**config.mk**
```make
export PLATFORM = ihp-sg13g2
export DESIGN_NAME = hazard_unit_flat
export DESIGN_NICKNAME = d
export VERILOG_FILES = /design/src/rtl/hazard_pkg.sv /design/src/rtl/hazard_if.sv /design/src/rtl/hazard_fwd_sel.sv /design/src/rtl/hazard_unit.sv /design/src/flat_wrapper.sv
export SDC_FILE = /design/constraint.sdc
export NUM_CORES = 1
export LEC_CHECK = 0
export BUFFER_PORTS_ARGS = -buffer_cell sg13g2_buf_4
export CORE_UTILIZATION = 45
export CTS_BUF_LIST = sg13g2_buf_2
export DETAILED_ROUTE_END_ITERATION = 8
export GPL_TIMING_DRIVEN = 1
export PLACE_DENSITY_LB_ADDON = 0.3
export SETUP_SLACK_MARGIN = 0.02
export SLEW_MARGIN = 20
export SYNTH_ARGS = -nofsm -noshare
export SYNTH_HDL_FRONTEND = slang
export SYNTH_SLANG_ARGS = --single-unit
```
**constraint.sdc**
```tcl
create_clock -name clk -period 1.25 [get_ports clk]
set_input_delay 0.125 -clock clk [delete_from_list [all_inputs] [get_ports clk]]
set_output_delay 0.125 -clock clk [all_outputs]
set_load 0.01 [all_outputs]
```
**src/rtl/hazard_pkg.sv**
```systemverilog
// Shared types for the pipeline hazard unit: FSM state encoding and
// forwarding-select encoding, plus the squash-window counter width.
package hazard_pkg;

  typedef enum logic [1:0] {
    HZ_RUN      = 2'd0,
    HZ_FLUSH    = 2'd1,
    HZ_MEM_WAIT = 2'd2
  } hz_state_e;

  typedef enum logic [1:0] {
    FWD_RF = 2'b00,
    FWD_MA = 2'b01,
    FWD_WB = 2'b10
  } fwd_sel_e;

  localparam int FLUSH_CNT_W = 4;

endpackage

```
**src/rtl/hazard_if.sv**
```systemverilog
// Pipeline-side signal bundle of the hazard unit; the core drives the i_* side
// (master) and the hazard unit returns enables, flushes and forwarding selects (slave).
interface hazard_if
  import hazard_pkg::*;
#(
  parameter int REG_AW = 5
);
  logic              i_instr_ready;
  logic              i_data_ready;
  logic [REG_AW-1:0] i_id_rs1;
  logic [REG_AW-1:0] i_id_rs2;
  logic              i_id_rs1_used;
  logic              i_id_rs2_used;
  logic [REG_AW-1:0] i_ex_rs1;
  logic [REG_AW-1:0] i_ex_rs2;
  logic [REG_AW-1:0] i_ex_rd;
  logic              i_ex_reg_wr;
  logic              i_ex_is_load;
  logic [REG_AW-1:0] i_ma_rd;
  logic              i_ma_reg_wr;
  logic [REG_AW-1:0] i_wb_rd;
  logic              i_wb_reg_wr;
  logic              i_ex_branch_taken;
  logic              o_if_clk_en;
  logic              o_id_clk_en;
  logic              o_ex_clk_en;
  logic              o_ma_clk_en;
  logic              o_id_flush;
  logic              o_ex_flush;
  fwd_sel_e          o_fwd_rs1_sel;
  fwd_sel_e          o_fwd_rs2_sel;
  logic              o_mem_timeout;

  modport master (
    output i_instr_ready, i_data_ready, i_id_rs1, i_id_rs2, i_id_rs1_used, i_id_rs2_used,
           i_ex_rs1, i_ex_rs2, i_ex_rd, i_ex_reg_wr, i_ex_is_load, i_ma_rd, i_ma_reg_wr,
           i_wb_rd, i_wb_reg_wr, i_ex_branch_taken,
    input  o_if_clk_en, o_id_clk_en, o_ex_clk_en, o_ma_clk_en, o_id_flush, o_ex_flush,
           o_fwd_rs1_sel, o_fwd_rs2_sel, o_mem_timeout
  );

  modport slave (
    input  i_instr_ready, i_data_ready, i_id_rs1, i_id_rs2, i_id_rs1_used, i_id_rs2_used,
           i_ex_rs1, i_ex_rs2, i_ex_rd, i_ex_reg_wr, i_ex_is_load, i_ma_rd, i_ma_reg_wr,
           i_wb_rd, i_wb_reg_wr, i_ex_branch_taken,
    output o_if_clk_en, o_id_clk_en, o_ex_clk_en, o_ma_clk_en, o_id_flush, o_ex_flush,
           o_fwd_rs1_sel, o_fwd_rs2_sel, o_mem_timeout
  );

endinterface

```
**src/rtl/hazard_fwd_sel.sv**
```systemverilog
// Forwarding select for one EX source operand: the younger MA result wins over WB,
// and x0 is never forwarded.
module hazard_fwd_sel
  import hazard_pkg::*;
#(
  parameter int REG_AW = 5
) (
  input  logic [REG_AW-1:0] i_rs,
  input  logic [REG_AW-1:0] i_ma_rd,
  input  logic              i_ma_reg_wr,
  input  logic [REG_AW-1:0] i_wb_rd,
  input  logic              i_wb_reg_wr,
  output fwd_sel_e          o_sel
);

  always_comb begin
    o_sel = FWD_RF;
    if (i_rs != '0) begin
      if (i_ma_reg_wr && (i_ma_rd == i_rs)) begin
        o_sel = FWD_MA;
      end else if (i_wb_reg_wr && (i_wb_rd == i_rs)) begin
        o_sel = FWD_WB;
      end
    end
  end

endmodule

```
**src/rtl/hazard_unit.sv**
```systemverilog
// Pipeline hazard unit: forwarding, load-use bubble, branch squash window and data-memory
// wait with watchdog. Optional perf counters are enabled by defining HAZARD_PERF_CNT_EN.
//
// state       | meaning
// HZ_RUN      | normal flow; load-use and instruction-wait stalls may apply
// HZ_FLUSH    | post-redirect squash window, IF/ID cleared while flush_cnt counts down
// HZ_MEM_WAIT | data memory not ready, whole pipe frozen; resumes RUN or FLUSH
module hazard_unit
  import hazard_pkg::*;
#(
  parameter int REG_AW       = 5,
  parameter int FLUSH_CYCLES = 1,
  parameter int MEM_TIMEOUT  = 256,
  parameter int CNT_W        = 32
) (
  input  logic             clk,
  input  logic             rst,
  hazard_if.slave          bus
`ifdef HAZARD_PERF_CNT_EN
  ,
  output logic [CNT_W-1:0] o_cnt_load_use,
  output logic [CNT_W-1:0] o_cnt_flush,
  output logic [CNT_W-1:0] o_cnt_mem_wait
`endif
);

  localparam int WD_W = $clog2(MEM_TIMEOUT + 1);

  if (FLUSH_CYCLES > 15 || MEM_TIMEOUT < 2 || CNT_W < 1) begin : g_bad_params
    $fatal(1, "hazard_unit: parameter out of range");
  end

  hz_state_e              state_q, state_d, eff_state;
  logic [FLUSH_CNT_W-1:0] flush_cnt_q, flush_cnt_d;
  logic [WD_W-1:0]        wd_cnt_q, wd_cnt_d;
  logic                   timeout_q, timeout_d;
  logic                   load_use;
  logic                   if_en, id_en, ex_en, ma_en, id_flush, ex_flush;
  fwd_sel_e               fwd_rs1, fwd_rs2;

  hazard_fwd_sel #(.REG_AW(REG_AW)) u_fwd_rs1 (
    .i_rs(bus.i_ex_rs1), .i_ma_rd(bus.i_ma_rd), .i_ma_reg_wr(bus.i_ma_reg_wr),
    .i_wb_rd(bus.i_wb_rd), .i_wb_reg_wr(bus.i_wb_reg_wr), .o_sel(fwd_rs1)
  );

  hazard_fwd_sel #(.REG_AW(REG_AW)) u_fwd_rs2 (
    .i_rs(bus.i_ex_rs2), .i_ma_rd(bus.i_ma_rd), .i_ma_reg_wr(bus.i_ma_reg_wr),
    .i_wb_rd(bus.i_wb_rd), .i_wb_reg_wr(bus.i_wb_reg_wr), .o_sel(fwd_rs2)
  );

  assign load_use = bus.i_ex_reg_wr && bus.i_ex_is_load &&
                    ((bus.i_id_rs1_used && (bus.i_id_rs1 != '0) && (bus.i_id_rs1 == bus.i_ex_rd)) ||
                     (bus.i_id_rs2_used && (bus.i_id_rs2 != '0) && (bus.i_id_rs2 == bus.i_ex_rd)));

  // A non-zero squash counter only exists inside the flush window, so it also
  // records which state a memory wait has to resume into.
  always_comb begin
    eff_state = state_q;
    if (state_q == HZ_MEM_WAIT) begin
      eff_state = (flush_cnt_q != '0) ? HZ_FLUSH : HZ_RUN;
    end
  end

  always_comb begin
    state_d     = eff_state;
    flush_cnt_d = flush_cnt_q;
    if_en       = 1'b1;
    id_en       = 1'b1;
    ex_en       = 1'b1;
    ma_en       = 1'b1;
    id_flush    = 1'b0;
    ex_flush    = 1'b0;
    if (!bus.i_data_ready) begin
      if_en   = 1'b0;
      id_en   = 1'b0;
      ex_en   = 1'b0;
      ma_en   = 1'b0;
      state_d = HZ_MEM_WAIT;
    end else if (bus.i_ex_branch_taken) begin
      id_flush = 1'b1;
      ex_flush = 1'b1;
      if (FLUSH_CYCLES > 0) begin
        state_d     = HZ_FLUSH;
        flush_cnt_d = FLUSH_CNT_W'(FLUSH_CYCLES);
      end else begin
        state_d = HZ_RUN;
      end
    end else if (eff_state == HZ_FLUSH) begin
      id_flush    = 1'b1;
      flush_cnt_d = flush_cnt_q - FLUSH_CNT_W'(1);
      if (flush_cnt_q == FLUSH_CNT_W'(1)) begin
        state_d = HZ_RUN;
      end
      if (!bus.i_instr_ready) begin
        if_en    = 1'b0;
        id_en    = 1'b0;
        ex_flush = 1'b1;
      end
    end else if (load_use || !bus.i_instr_ready) begin
      if_en    = 1'b0;
      id_en    = 1'b0;
      ex_flush = 1'b1;
    end
  end

  always_comb begin
    wd_cnt_d  = '0;
    timeout_d = timeout_q;
    if (!bus.i_data_ready) begin
      wd_cnt_d = (wd_cnt_q == WD_W'(MEM_TIMEOUT)) ? wd_cnt_q : wd_cnt_q + WD_W'(1);
      if (wd_cnt_d == WD_W'(MEM_TIMEOUT)) begin
        timeout_d = 1'b1;
      end
    end
  end

  always_ff @(posedge clk) begin
    if (rst) begin
      state_q     <= HZ_RUN;
      flush_cnt_q <= '0;
      wd_cnt_q    <= '0;
      timeout_q   <= 1'b0;
    end else begin
      state_q     <= state_d;
      flush_cnt_q <= flush_cnt_d;
      wd_cnt_q    <= wd_cnt_d;
      timeout_q   <= timeout_d;
    end
  end

  assign bus.o_if_clk_en   = rst | if_en;
  assign bus.o_id_clk_en   = rst | id_en;
  assign bus.o_ex_clk_en   = rst | ex_en;
  assign bus.o_ma_clk_en   = rst | ma_en;
  assign bus.o_id_flush    = rst | id_flush;
  assign bus.o_ex_flush    = rst | ex_flush;
  assign bus.o_fwd_rs1_sel = rst ? FWD_RF : fwd_rs1;
  assign bus.o_fwd_rs2_sel = rst ? FWD_RF : fwd_rs2;
  assign bus.o_mem_timeout = timeout_q;

`ifdef HAZARD_PERF_CNT_EN
  logic             own_lu, own_fl, own_mw;
  logic [CNT_W-1:0] cnt_lu_q, cnt_lu_d, cnt_fl_q, cnt_fl_d, cnt_mw_q, cnt_mw_d;

  // Each cycle is charged to at most one cause, following the stall priority.
  assign own_mw = !bus.i_data_ready;
  assign own_fl = bus.i_data_ready && (bus.i_ex_branch_taken || (eff_state == HZ_FLUSH));
  assign own_lu = bus.i_data_ready && !bus.i_ex_branch_taken && (eff_state != HZ_FLUSH) && load_use;

  always_comb begin
    cnt_lu_d = cnt_lu_q;
    cnt_fl_d = cnt_fl_q;
    cnt_mw_d = cnt_mw_q;
    if (own_lu && (cnt_lu_q != '1)) cnt_lu_d = cnt_lu_q + CNT_W'(1);
    if (own_fl && (cnt_fl_q != '1)) cnt_fl_d = cnt_fl_q + CNT_W'(1);
    if (own_mw && (cnt_mw_q != '1)) cnt_mw_d = cnt_mw_q + CNT_W'(1);
  end

  always_ff @(posedge clk) begin
    if (rst) begin
      cnt_lu_q <= '0;
      cnt_fl_q <= '0;
      cnt_mw_q <= '0;
    end else begin
      cnt_lu_q <= cnt_lu_d;
      cnt_fl_q <= cnt_fl_d;
      cnt_mw_q <= cnt_mw_d;
    end
  end

  assign o_cnt_load_use = cnt_lu_q;
  assign o_cnt_flush    = cnt_fl_q;
  assign o_cnt_mem_wait = cnt_mw_q;
`endif

endmodule

```
**src/flat_wrapper.sv**
```systemverilog
// flat-port wrapper written by rule: the top's interface ports become plain ports
module hazard_unit_flat import hazard_pkg::*;
#(
  parameter int REG_AW       = 5,
  parameter int FLUSH_CYCLES = 1,
  parameter int MEM_TIMEOUT  = 256,
  parameter int CNT_W        = 32
)
  (clk, rst, bus_i_instr_ready, bus_i_data_ready, bus_i_id_rs1, bus_i_id_rs2, bus_i_id_rs1_used, bus_i_id_rs2_used, bus_i_ex_rs1, bus_i_ex_rs2, bus_i_ex_rd, bus_i_ex_reg_wr, bus_i_ex_is_load, bus_i_ma_rd, bus_i_ma_reg_wr, bus_i_wb_rd, bus_i_wb_reg_wr, bus_i_ex_branch_taken, bus_o_if_clk_en, bus_o_id_clk_en, bus_o_ex_clk_en, bus_o_ma_clk_en, bus_o_id_flush, bus_o_ex_flush, bus_o_fwd_rs1_sel, bus_o_fwd_rs2_sel, bus_o_mem_timeout);
  hazard_if #(.REG_AW(REG_AW)) bus_i ();
  input  logic clk;
  input  logic rst;
  input wire logic [$bits(bus_i.i_instr_ready)-1:0] bus_i_instr_ready;
  input wire logic [$bits(bus_i.i_data_ready)-1:0] bus_i_data_ready;
  input wire logic [$bits(bus_i.i_id_rs1)-1:0] bus_i_id_rs1;
  input wire logic [$bits(bus_i.i_id_rs2)-1:0] bus_i_id_rs2;
  input wire logic [$bits(bus_i.i_id_rs1_used)-1:0] bus_i_id_rs1_used;
  input wire logic [$bits(bus_i.i_id_rs2_used)-1:0] bus_i_id_rs2_used;
  input wire logic [$bits(bus_i.i_ex_rs1)-1:0] bus_i_ex_rs1;
  input wire logic [$bits(bus_i.i_ex_rs2)-1:0] bus_i_ex_rs2;
  input wire logic [$bits(bus_i.i_ex_rd)-1:0] bus_i_ex_rd;
  input wire logic [$bits(bus_i.i_ex_reg_wr)-1:0] bus_i_ex_reg_wr;
  input wire logic [$bits(bus_i.i_ex_is_load)-1:0] bus_i_ex_is_load;
  input wire logic [$bits(bus_i.i_ma_rd)-1:0] bus_i_ma_rd;
  input wire logic [$bits(bus_i.i_ma_reg_wr)-1:0] bus_i_ma_reg_wr;
  input wire logic [$bits(bus_i.i_wb_rd)-1:0] bus_i_wb_rd;
  input wire logic [$bits(bus_i.i_wb_reg_wr)-1:0] bus_i_wb_reg_wr;
  input wire logic [$bits(bus_i.i_ex_branch_taken)-1:0] bus_i_ex_branch_taken;
  output wire logic [$bits(bus_i.o_if_clk_en)-1:0] bus_o_if_clk_en;
  output wire logic [$bits(bus_i.o_id_clk_en)-1:0] bus_o_id_clk_en;
  output wire logic [$bits(bus_i.o_ex_clk_en)-1:0] bus_o_ex_clk_en;
  output wire logic [$bits(bus_i.o_ma_clk_en)-1:0] bus_o_ma_clk_en;
  output wire logic [$bits(bus_i.o_id_flush)-1:0] bus_o_id_flush;
  output wire logic [$bits(bus_i.o_ex_flush)-1:0] bus_o_ex_flush;
  output wire logic [$bits(bus_i.o_fwd_rs1_sel)-1:0] bus_o_fwd_rs1_sel;
  output wire logic [$bits(bus_i.o_fwd_rs2_sel)-1:0] bus_o_fwd_rs2_sel;
  output wire logic [$bits(bus_i.o_mem_timeout)-1:0] bus_o_mem_timeout;
  assign bus_i.i_instr_ready = bus_i_instr_ready;
  assign bus_i.i_data_ready = bus_i_data_ready;
  assign bus_i.i_id_rs1 = bus_i_id_rs1;
  assign bus_i.i_id_rs2 = bus_i_id_rs2;
  assign bus_i.i_id_rs1_used = bus_i_id_rs1_used;
  assign bus_i.i_id_rs2_used = bus_i_id_rs2_used;
  assign bus_i.i_ex_rs1 = bus_i_ex_rs1;
  assign bus_i.i_ex_rs2 = bus_i_ex_rs2;
  assign bus_i.i_ex_rd = bus_i_ex_rd;
  assign bus_i.i_ex_reg_wr = bus_i_ex_reg_wr;
  assign bus_i.i_ex_is_load = bus_i_ex_is_load;
  assign bus_i.i_ma_rd = bus_i_ma_rd;
  assign bus_i.i_ma_reg_wr = bus_i_ma_reg_wr;
  assign bus_i.i_wb_rd = bus_i_wb_rd;
  assign bus_i.i_wb_reg_wr = bus_i_wb_reg_wr;
  assign bus_i.i_ex_branch_taken = bus_i_ex_branch_taken;
  assign bus_o_if_clk_en = bus_i.o_if_clk_en;
  assign bus_o_id_clk_en = bus_i.o_id_clk_en;
  assign bus_o_ex_clk_en = bus_i.o_ex_clk_en;
  assign bus_o_ma_clk_en = bus_i.o_ma_clk_en;
  assign bus_o_id_flush = bus_i.o_id_flush;
  assign bus_o_ex_flush = bus_i.o_ex_flush;
  assign bus_o_fwd_rs1_sel = bus_i.o_fwd_rs1_sel;
  assign bus_o_fwd_rs2_sel = bus_i.o_fwd_rs2_sel;
  assign bus_o_mem_timeout = bus_i.o_mem_timeout;
  hazard_unit #(.REG_AW(REG_AW), .FLUSH_CYCLES(FLUSH_CYCLES), .MEM_TIMEOUT(MEM_TIMEOUT), .CNT_W(CNT_W)) u_core (.clk(clk), .rst(rst), .bus(bus_i));
endmodule
```
=== After elaboration in Yosys (flattened, before gate mapping) ===
Cells that the tools add are included.

* Bits of input ports: 46
* Output and inout bits: 11
* Bits in registers: 16

* Bitwise gates (word level): 5
* Reduce and logical (&&, ||, !) cells: 23
* Add/sub/neg operators: 2
* Multiplexer cells: 31
* Eq/ne operators: 11

{| class="wikitable"
|+ Operators with widths
! operator !! count
|-
| 5-bit equality test || 6
|-
| 2-bit 2-to-1 mux || 13
|-
| 5-bit nonzero test || 4
|-
| 9-bit equality test (second input constant) || 2
|-
| 1-bit 2-to-1 mux || 15
|-
| 1-bit logical AND || 10
|-
| 9-bit by 1-bit adder with 9-bit output (second input constant) || 1
|-
| 9-bit 2-to-1 mux || 1
|-
| 4-bit 2-to-1 mux || 2
|-
| 4-bit by 1-bit equality test with 1-bit output (second input constant) || 1
|-
| 1-bit OR || 4
|-
| 2-bit AND reduction || 2
|-
| 4-bit nonzero test || 1
|-
| 2-bit OR reduction || 2
|-
| 4-bit by 1-bit subtractor with 4-bit output (second input constant) || 1
|-
| 2-bit by 1-bit equality test with 1-bit output (second input constant) || 1
|-
| 2-bit equality test (second input constant) || 1
|-
| 1-bit logical OR || 2
|-
| 2-bit nonzero test || 1
|-
| 1-bit zero test || 1
|-
| 1-bit NOT || 1
|}

=== Logic depth before layout (Yosys ltp) ===
* Depth after elaboration: 11
* Mapped depth: 7
* Gate-level depth less buffers: 5

=== By module ===
Synthesis repeated with hierarchy kept, for this count alone.

* Cell total of the unflattened synthesis: 157
* Area total of the unflattened synthesis: 2309.7 µm²

{| class="wikitable"
|+ By module, submodules not included
! module !! area an instance (µm²) !! instances !! cells each
|-
| hazard_unit || 1834.4 || 1 || 121
|-
| hazard_fwd_sel || 237.7 || 2 || 18
|}

=== Least setup slack after synthesis ===
OpenSTA, ideal clock, no wires.

* Path kind: reg2out
* Start: register u_core.flush_cnt_q[0]
* End: output bus_o_if_clk_en
* Data arrival time: 0.973 ns
* Stages on the path, launching flop included: 7
* Setup slack: 0.152 ns
* Buffers on the path: 1
* Data required time: 1.125 ns
* Cell sequence: dfrbpq_1 -> nor4_2 -> o21ai_1 -> nor3_1 -> a221oi_1 -> or2_1 -> buf_1

* Word-level cells in the longest chain between the ends: 8

{| class="wikitable"
|+ RTL lines
! element !! RTL line !! text
|-
| start, declared || hazard_unit.sv:34 || <nowiki>logic [FLUSH_CNT_W-1:0] flush_cnt_q, flush_cnt_d;</nowiki>
|-
| start signal, assigned || hazard_unit.sv:125 || <nowiki>flush_cnt_q <= flush_cnt_d;</nowiki>
|-
| 4-bit nonzero test || hazard_unit.sv:60 || <nowiki>eff_state = (flush_cnt_q != '0) ? HZ_FLUSH : HZ_RUN;</nowiki>
|-
| 1-bit 2-to-1 mux || hazard_unit.sv:60 ||
|-
| 2-bit 2-to-1 mux || hazard_unit.sv:59 || <nowiki>if (state_q == HZ_MEM_WAIT) begin</nowiki>
|-
| 2-bit by 1-bit equality test with 1-bit output || hazard_unit.sv:88 || <nowiki>end else if (eff_state == HZ_FLUSH) begin</nowiki>
|-
| 1-bit 2-to-1 mux (3 in a row) || n/a ||
|-
| 1-bit OR || n/a ||
|-
| end, declared || flat_wrapper.sv:29 || <nowiki>output wire logic [$bits(bus_i.o_if_clk_en)-1:0] bus_o_if_clk_en;</nowiki>
|}

No other way between the ends.

=== Final worst setup path ===
* Start: register u_core.flush_cnt_q[3]
* End: output bus_o_if_clk_en

* Word-level cells in the longest chain between the ends: 8

{| class="wikitable"
|+ RTL lines
! element !! RTL line !! text
|-
| 4-bit nonzero test || hazard_unit.sv:60 ||
|-
| 1-bit 2-to-1 mux || hazard_unit.sv:60 ||
|-
| 2-bit 2-to-1 mux || hazard_unit.sv:59 ||
|-
| 2-bit by 1-bit equality test with 1-bit output || hazard_unit.sv:88 ||
|-
| 1-bit 2-to-1 mux || hazard_unit.sv:88 ||
|-
| 1-bit 2-to-1 mux || hazard_unit.sv:79 || <nowiki>end else if (bus.i_ex_branch_taken) begin</nowiki>
|-
| 1-bit 2-to-1 mux || hazard_unit.sv:73 || <nowiki>if (!bus.i_data_ready) begin</nowiki>
|-
| 1-bit OR || hazard_unit.sv:131 || <nowiki>assign bus.o_if_clk_en = rst | if_en;</nowiki>
|}

No other way between the ends.

==> impl_metrics.env <==
export IMPL_status="complete, but fails checks"
export IMPL_violations="negative setup slack"
export IMPL_critPathTopFamily="simple AND/OR/NAND/NOR gates"
export IMPL_cap_viol_max_count=0
export IMPL_synthDominantCellAreaShare=0.346
export IMPL_clk_pin_slew_ns=0.06
export IMPL_r2r_cells=8
export IMPL_drtIter0Drc=85
export IMPL_crit_path_end="bus_o_if_clk_en"
export IMPL_final_max_slew_violation_count=0
export IMPL_pwr_share_comb=0.214
export IMPL_root_buffer="buf_2"
export IMPL_ys_top_cells_by_count="25 x xor2_1, 16 x dfrbpq_1, 15 x nor2_1"
export IMPL_drc=0
export IMPL_stdcell_count=240
export IMPL_hold_ws_ns=0.109
export IMPL_slew_headroom=0.888
export IMPL_slowest_stage="dfrbpq_2"
export IMPL_worst_path_buf_inv=1
export IMPL_path_class="reg2out"
export IMPL_grt_max_degree=8
export IMPL_first_pass_iters=4
export IMPL_portBuffers=56
export IMPL_r2r_start="u_core.flush_cnt_q[3]"
export IMPL_top_usage_layer="Metal2"
export IMPL_start_kind="register"
export IMPL_dp_cells=228
export IMPL_pwr_share_clk=0.169
export IMPL_synth_area_um2=2260
export IMPL_metal2_usage=0.208
export IMPL_p_leak_nw=117
export IMPL_fillers=245
export IMPL_synth_area_leader_cell="dfrbpq_1"
export IMPL_core_um2=4800
export IMPL_nWellTaps=0
export IMPL_gp_congestion=0.501
export IMPL_critPathRequiredTime_ns=1.12
export IMPL_yosys_top_cells_area="dfrbpq_1 35%, xor2_1 16%, xnor2_1 6.4%"
export IMPL_cp_cell_sequence="nor4_2 > o21ai_1 > nor3_2 > a221oi_1 > or2_1 > buf_4"
export IMPL_grt_overflow=0
export IMPL_setup_viol=3
export IMPL_p_total_w=0.00116
export IMPL_clockBufferDepth=2
export IMPL_ys_types=26
export IMPL_num_vias=1368
export IMPL_antenna_found_initial=0
export IMPL_rr_endpoint="u_core.flush_cnt_q[0]"
export IMPL_clk_latency_ns=0.19
export IMPL_hold_viol=0
export IMPL_ys_seq_elements=16
export IMPL_swShare=0.201
export IMPL_seq_power_share=0.616
export IMPL_p_switching_w=0.000232
export IMPL_path_max_fanout=3
export IMPL_hp_class="in2reg"
export IMPL_fin_crit_sh=1.02
export IMPL_critPathMaxStageDelay_ns=0.20
export IMPL_synth_cells=158
export IMPL_use_metal3=0.0907
export IMPL_die_w_um=106
export IMPL_rsz0062_at_grt="yes"
export IMPL_skew_ns=0.00810
export IMPL_rows=18
export IMPL_syn_avg_cell_area_um2=14.3
export IMPL_dpl_hpwl_mm=4.78
export IMPL_synth_flop_cell="dfrbpq_1"
export IMPL_crit_start="u_core.flush_cnt_q[3]"
export IMPL_synth_most_common_cell="xor2_1"
export IMPL_drive_above_1_share=0.288
export IMPL_wl_per_cell_um=23.8
export IMPL_track_usage=0.0721
export IMPL_fp_dieH_um=106
export IMPL_cts_tree="done"
export IMPL_ys_warn_count=1
export IMPL_peakVddDrop_mv=2.47
export IMPL_grtUsagemetal4=0.00526
export IMPL_arrival_ns=1.15
export IMPL_ys_seq_area_frac=0.346
export IMPL_finalSetupTns_ns=-0.0720
export IMPL_cts_sinks=16
export IMPL_vias_per_cell=5.70
export IMPL_grt_pass1_vias=1371
export IMPL_n_antenna_cell=0
export IMPL_wirelength_mm=5.70
export IMPL_final_antenna_net_count=0
export IMPL_layout_setup_ws_ns=-0.0259
export IMPL_num_io_pins=57
export IMPL_initial_core_util=0.472
export IMPL_timing_fmax_ghz=0.784
export IMPL_cts_buffers=5
export IMPL_areaGrowthSynthToFinish_pct=45.4
export IMPL_grt_first_pass_wirelength_mm=8.63
export IMPL_fin_crit_ns=1.28
export IMPL_drv_fanout=0
export IMPL_cp_depth=6
export IMPL_power_density_nw_per_um2=351
export IMPL_endpoint_kind="output pin"
export IMPL_worst_slew_pin_slew_ns=0.281
export IMPL_holdBufCountCts=0
export IMPL_htree_levels=2
export IMPL_nets=288
export IMPL_die_area_um2=11200
export IMPL_reg2reg_slack_ns=0.02
export IMPL_p_int_w=0.000923
[kinds of logic after synthesis]
group,Yosys count,synth area share
other,1,0.00321
AND/OR/NAND/NOR,65,0.273
XOR/XNOR,35,0.224
flip-flops,16,0.346
AO/OA/AOI/OAI,27,0.115
buffers and inverters,14,0.0377
[sequential cells by signal, summed over array words and instances, names as in the netlist]
| name | count |
|---|---|
| u_core.bus.o_mem_timeout | 1 |
| u_core.state_q | 2 |
| u_core.flush_cnt_q | 4 |
| u_core.wd_cnt_q | 9 |
[worst min-delay path by stage]
stage	from	cells after the start	end	slack (ns)
global placement	u_core.wd_cnt_q[0]	1	u_core.wd_cnt_q[0]	0.30
finish	bus_i_data_ready	2	u_core.state_q[1]	0.11
CTS	bus_i_data_ready	2	u_core.state_q[1]	0.1
floorplan	bus_i_data_ready	1	u_core.state_q[1]	0.20
global route	bus_i_data_ready	2	u_core.state_q[1]	0.08
detailed placement	bus_i_data_ready	2	u_core.state_q[1]	0.31
[layout make-up]
class                           instances  area [um2]  share of cell area
Timing Repair Buffer                   67         893               0.271
Inverter                                9        49.0              0.0149
Multi-Input combinational cell        127        1400               0.424
Sequential cell                        16         793               0.241
Tie cell                               16         116              0.0353
Clock buffer                            5        45.4              0.0138
[layer usage]
| metal | wire [um] | vias up | share of wire |
|---|---|---|---|
| Metal5 | 0 | - | 0 |
| Metal4 | 266 | 0 | 0.047 |
| Metal3 | 1920 | 49 | 0.34 |
| Metal2 | 3520 | 606 | 0.62 |
| Metal1 | - | 713 | - |
[layout by cell type, fill, tap and decap left out, types with 8 or more instances in the layout]
cell type,Yosys,routed
a21oi_1,13,13
buf_1,5,11
buf_4,0,56
dfrbpq_1,16,11
inv_1,9,9
nand2_1,8,8
nor2_1,15,15
nor4_1,10,10
o21ai_1,10,10
tiehi,1,16
xnor2_1,10,10
xor2_1,25,25
[power by group through the flow]
stage                     logic (W)  registers [W]  clock network (W)
after floorplan            0.000103       0.000720                  0
after CTS                  0.000243       0.000712           0.000204
after global routing       0.000268       0.000712           0.000224
after detailed placement   0.000235       0.000722                  0
after global placement     0.000227       0.000721                  0
final                      0.000248       0.000713           0.000196
[timing repair]
item,4_1_cts,5_1_grt
setup buffers,4,3
gates cloned,0,0
gates resized for setup,5,1
endpoints found under the hold margin,0,0
endpoints found under the setup margin,4,9
pin swaps,4,4
[through the flow]
stage | instance area, um2 | setup slack (ns) | utilization
after CTS | 3270 | 0.00728 | 0.681
after global placement | 3180 | 0.183 | 0.662
after global routing | 3290 | -0.123 | 0.686
after floorplan | 2370 | 0.152 | -
final | 3290 | -0.0259 | 0.686
after detailed placement | 3180 | 0.105 | 0.662
(Power assumes the default switching activity.)
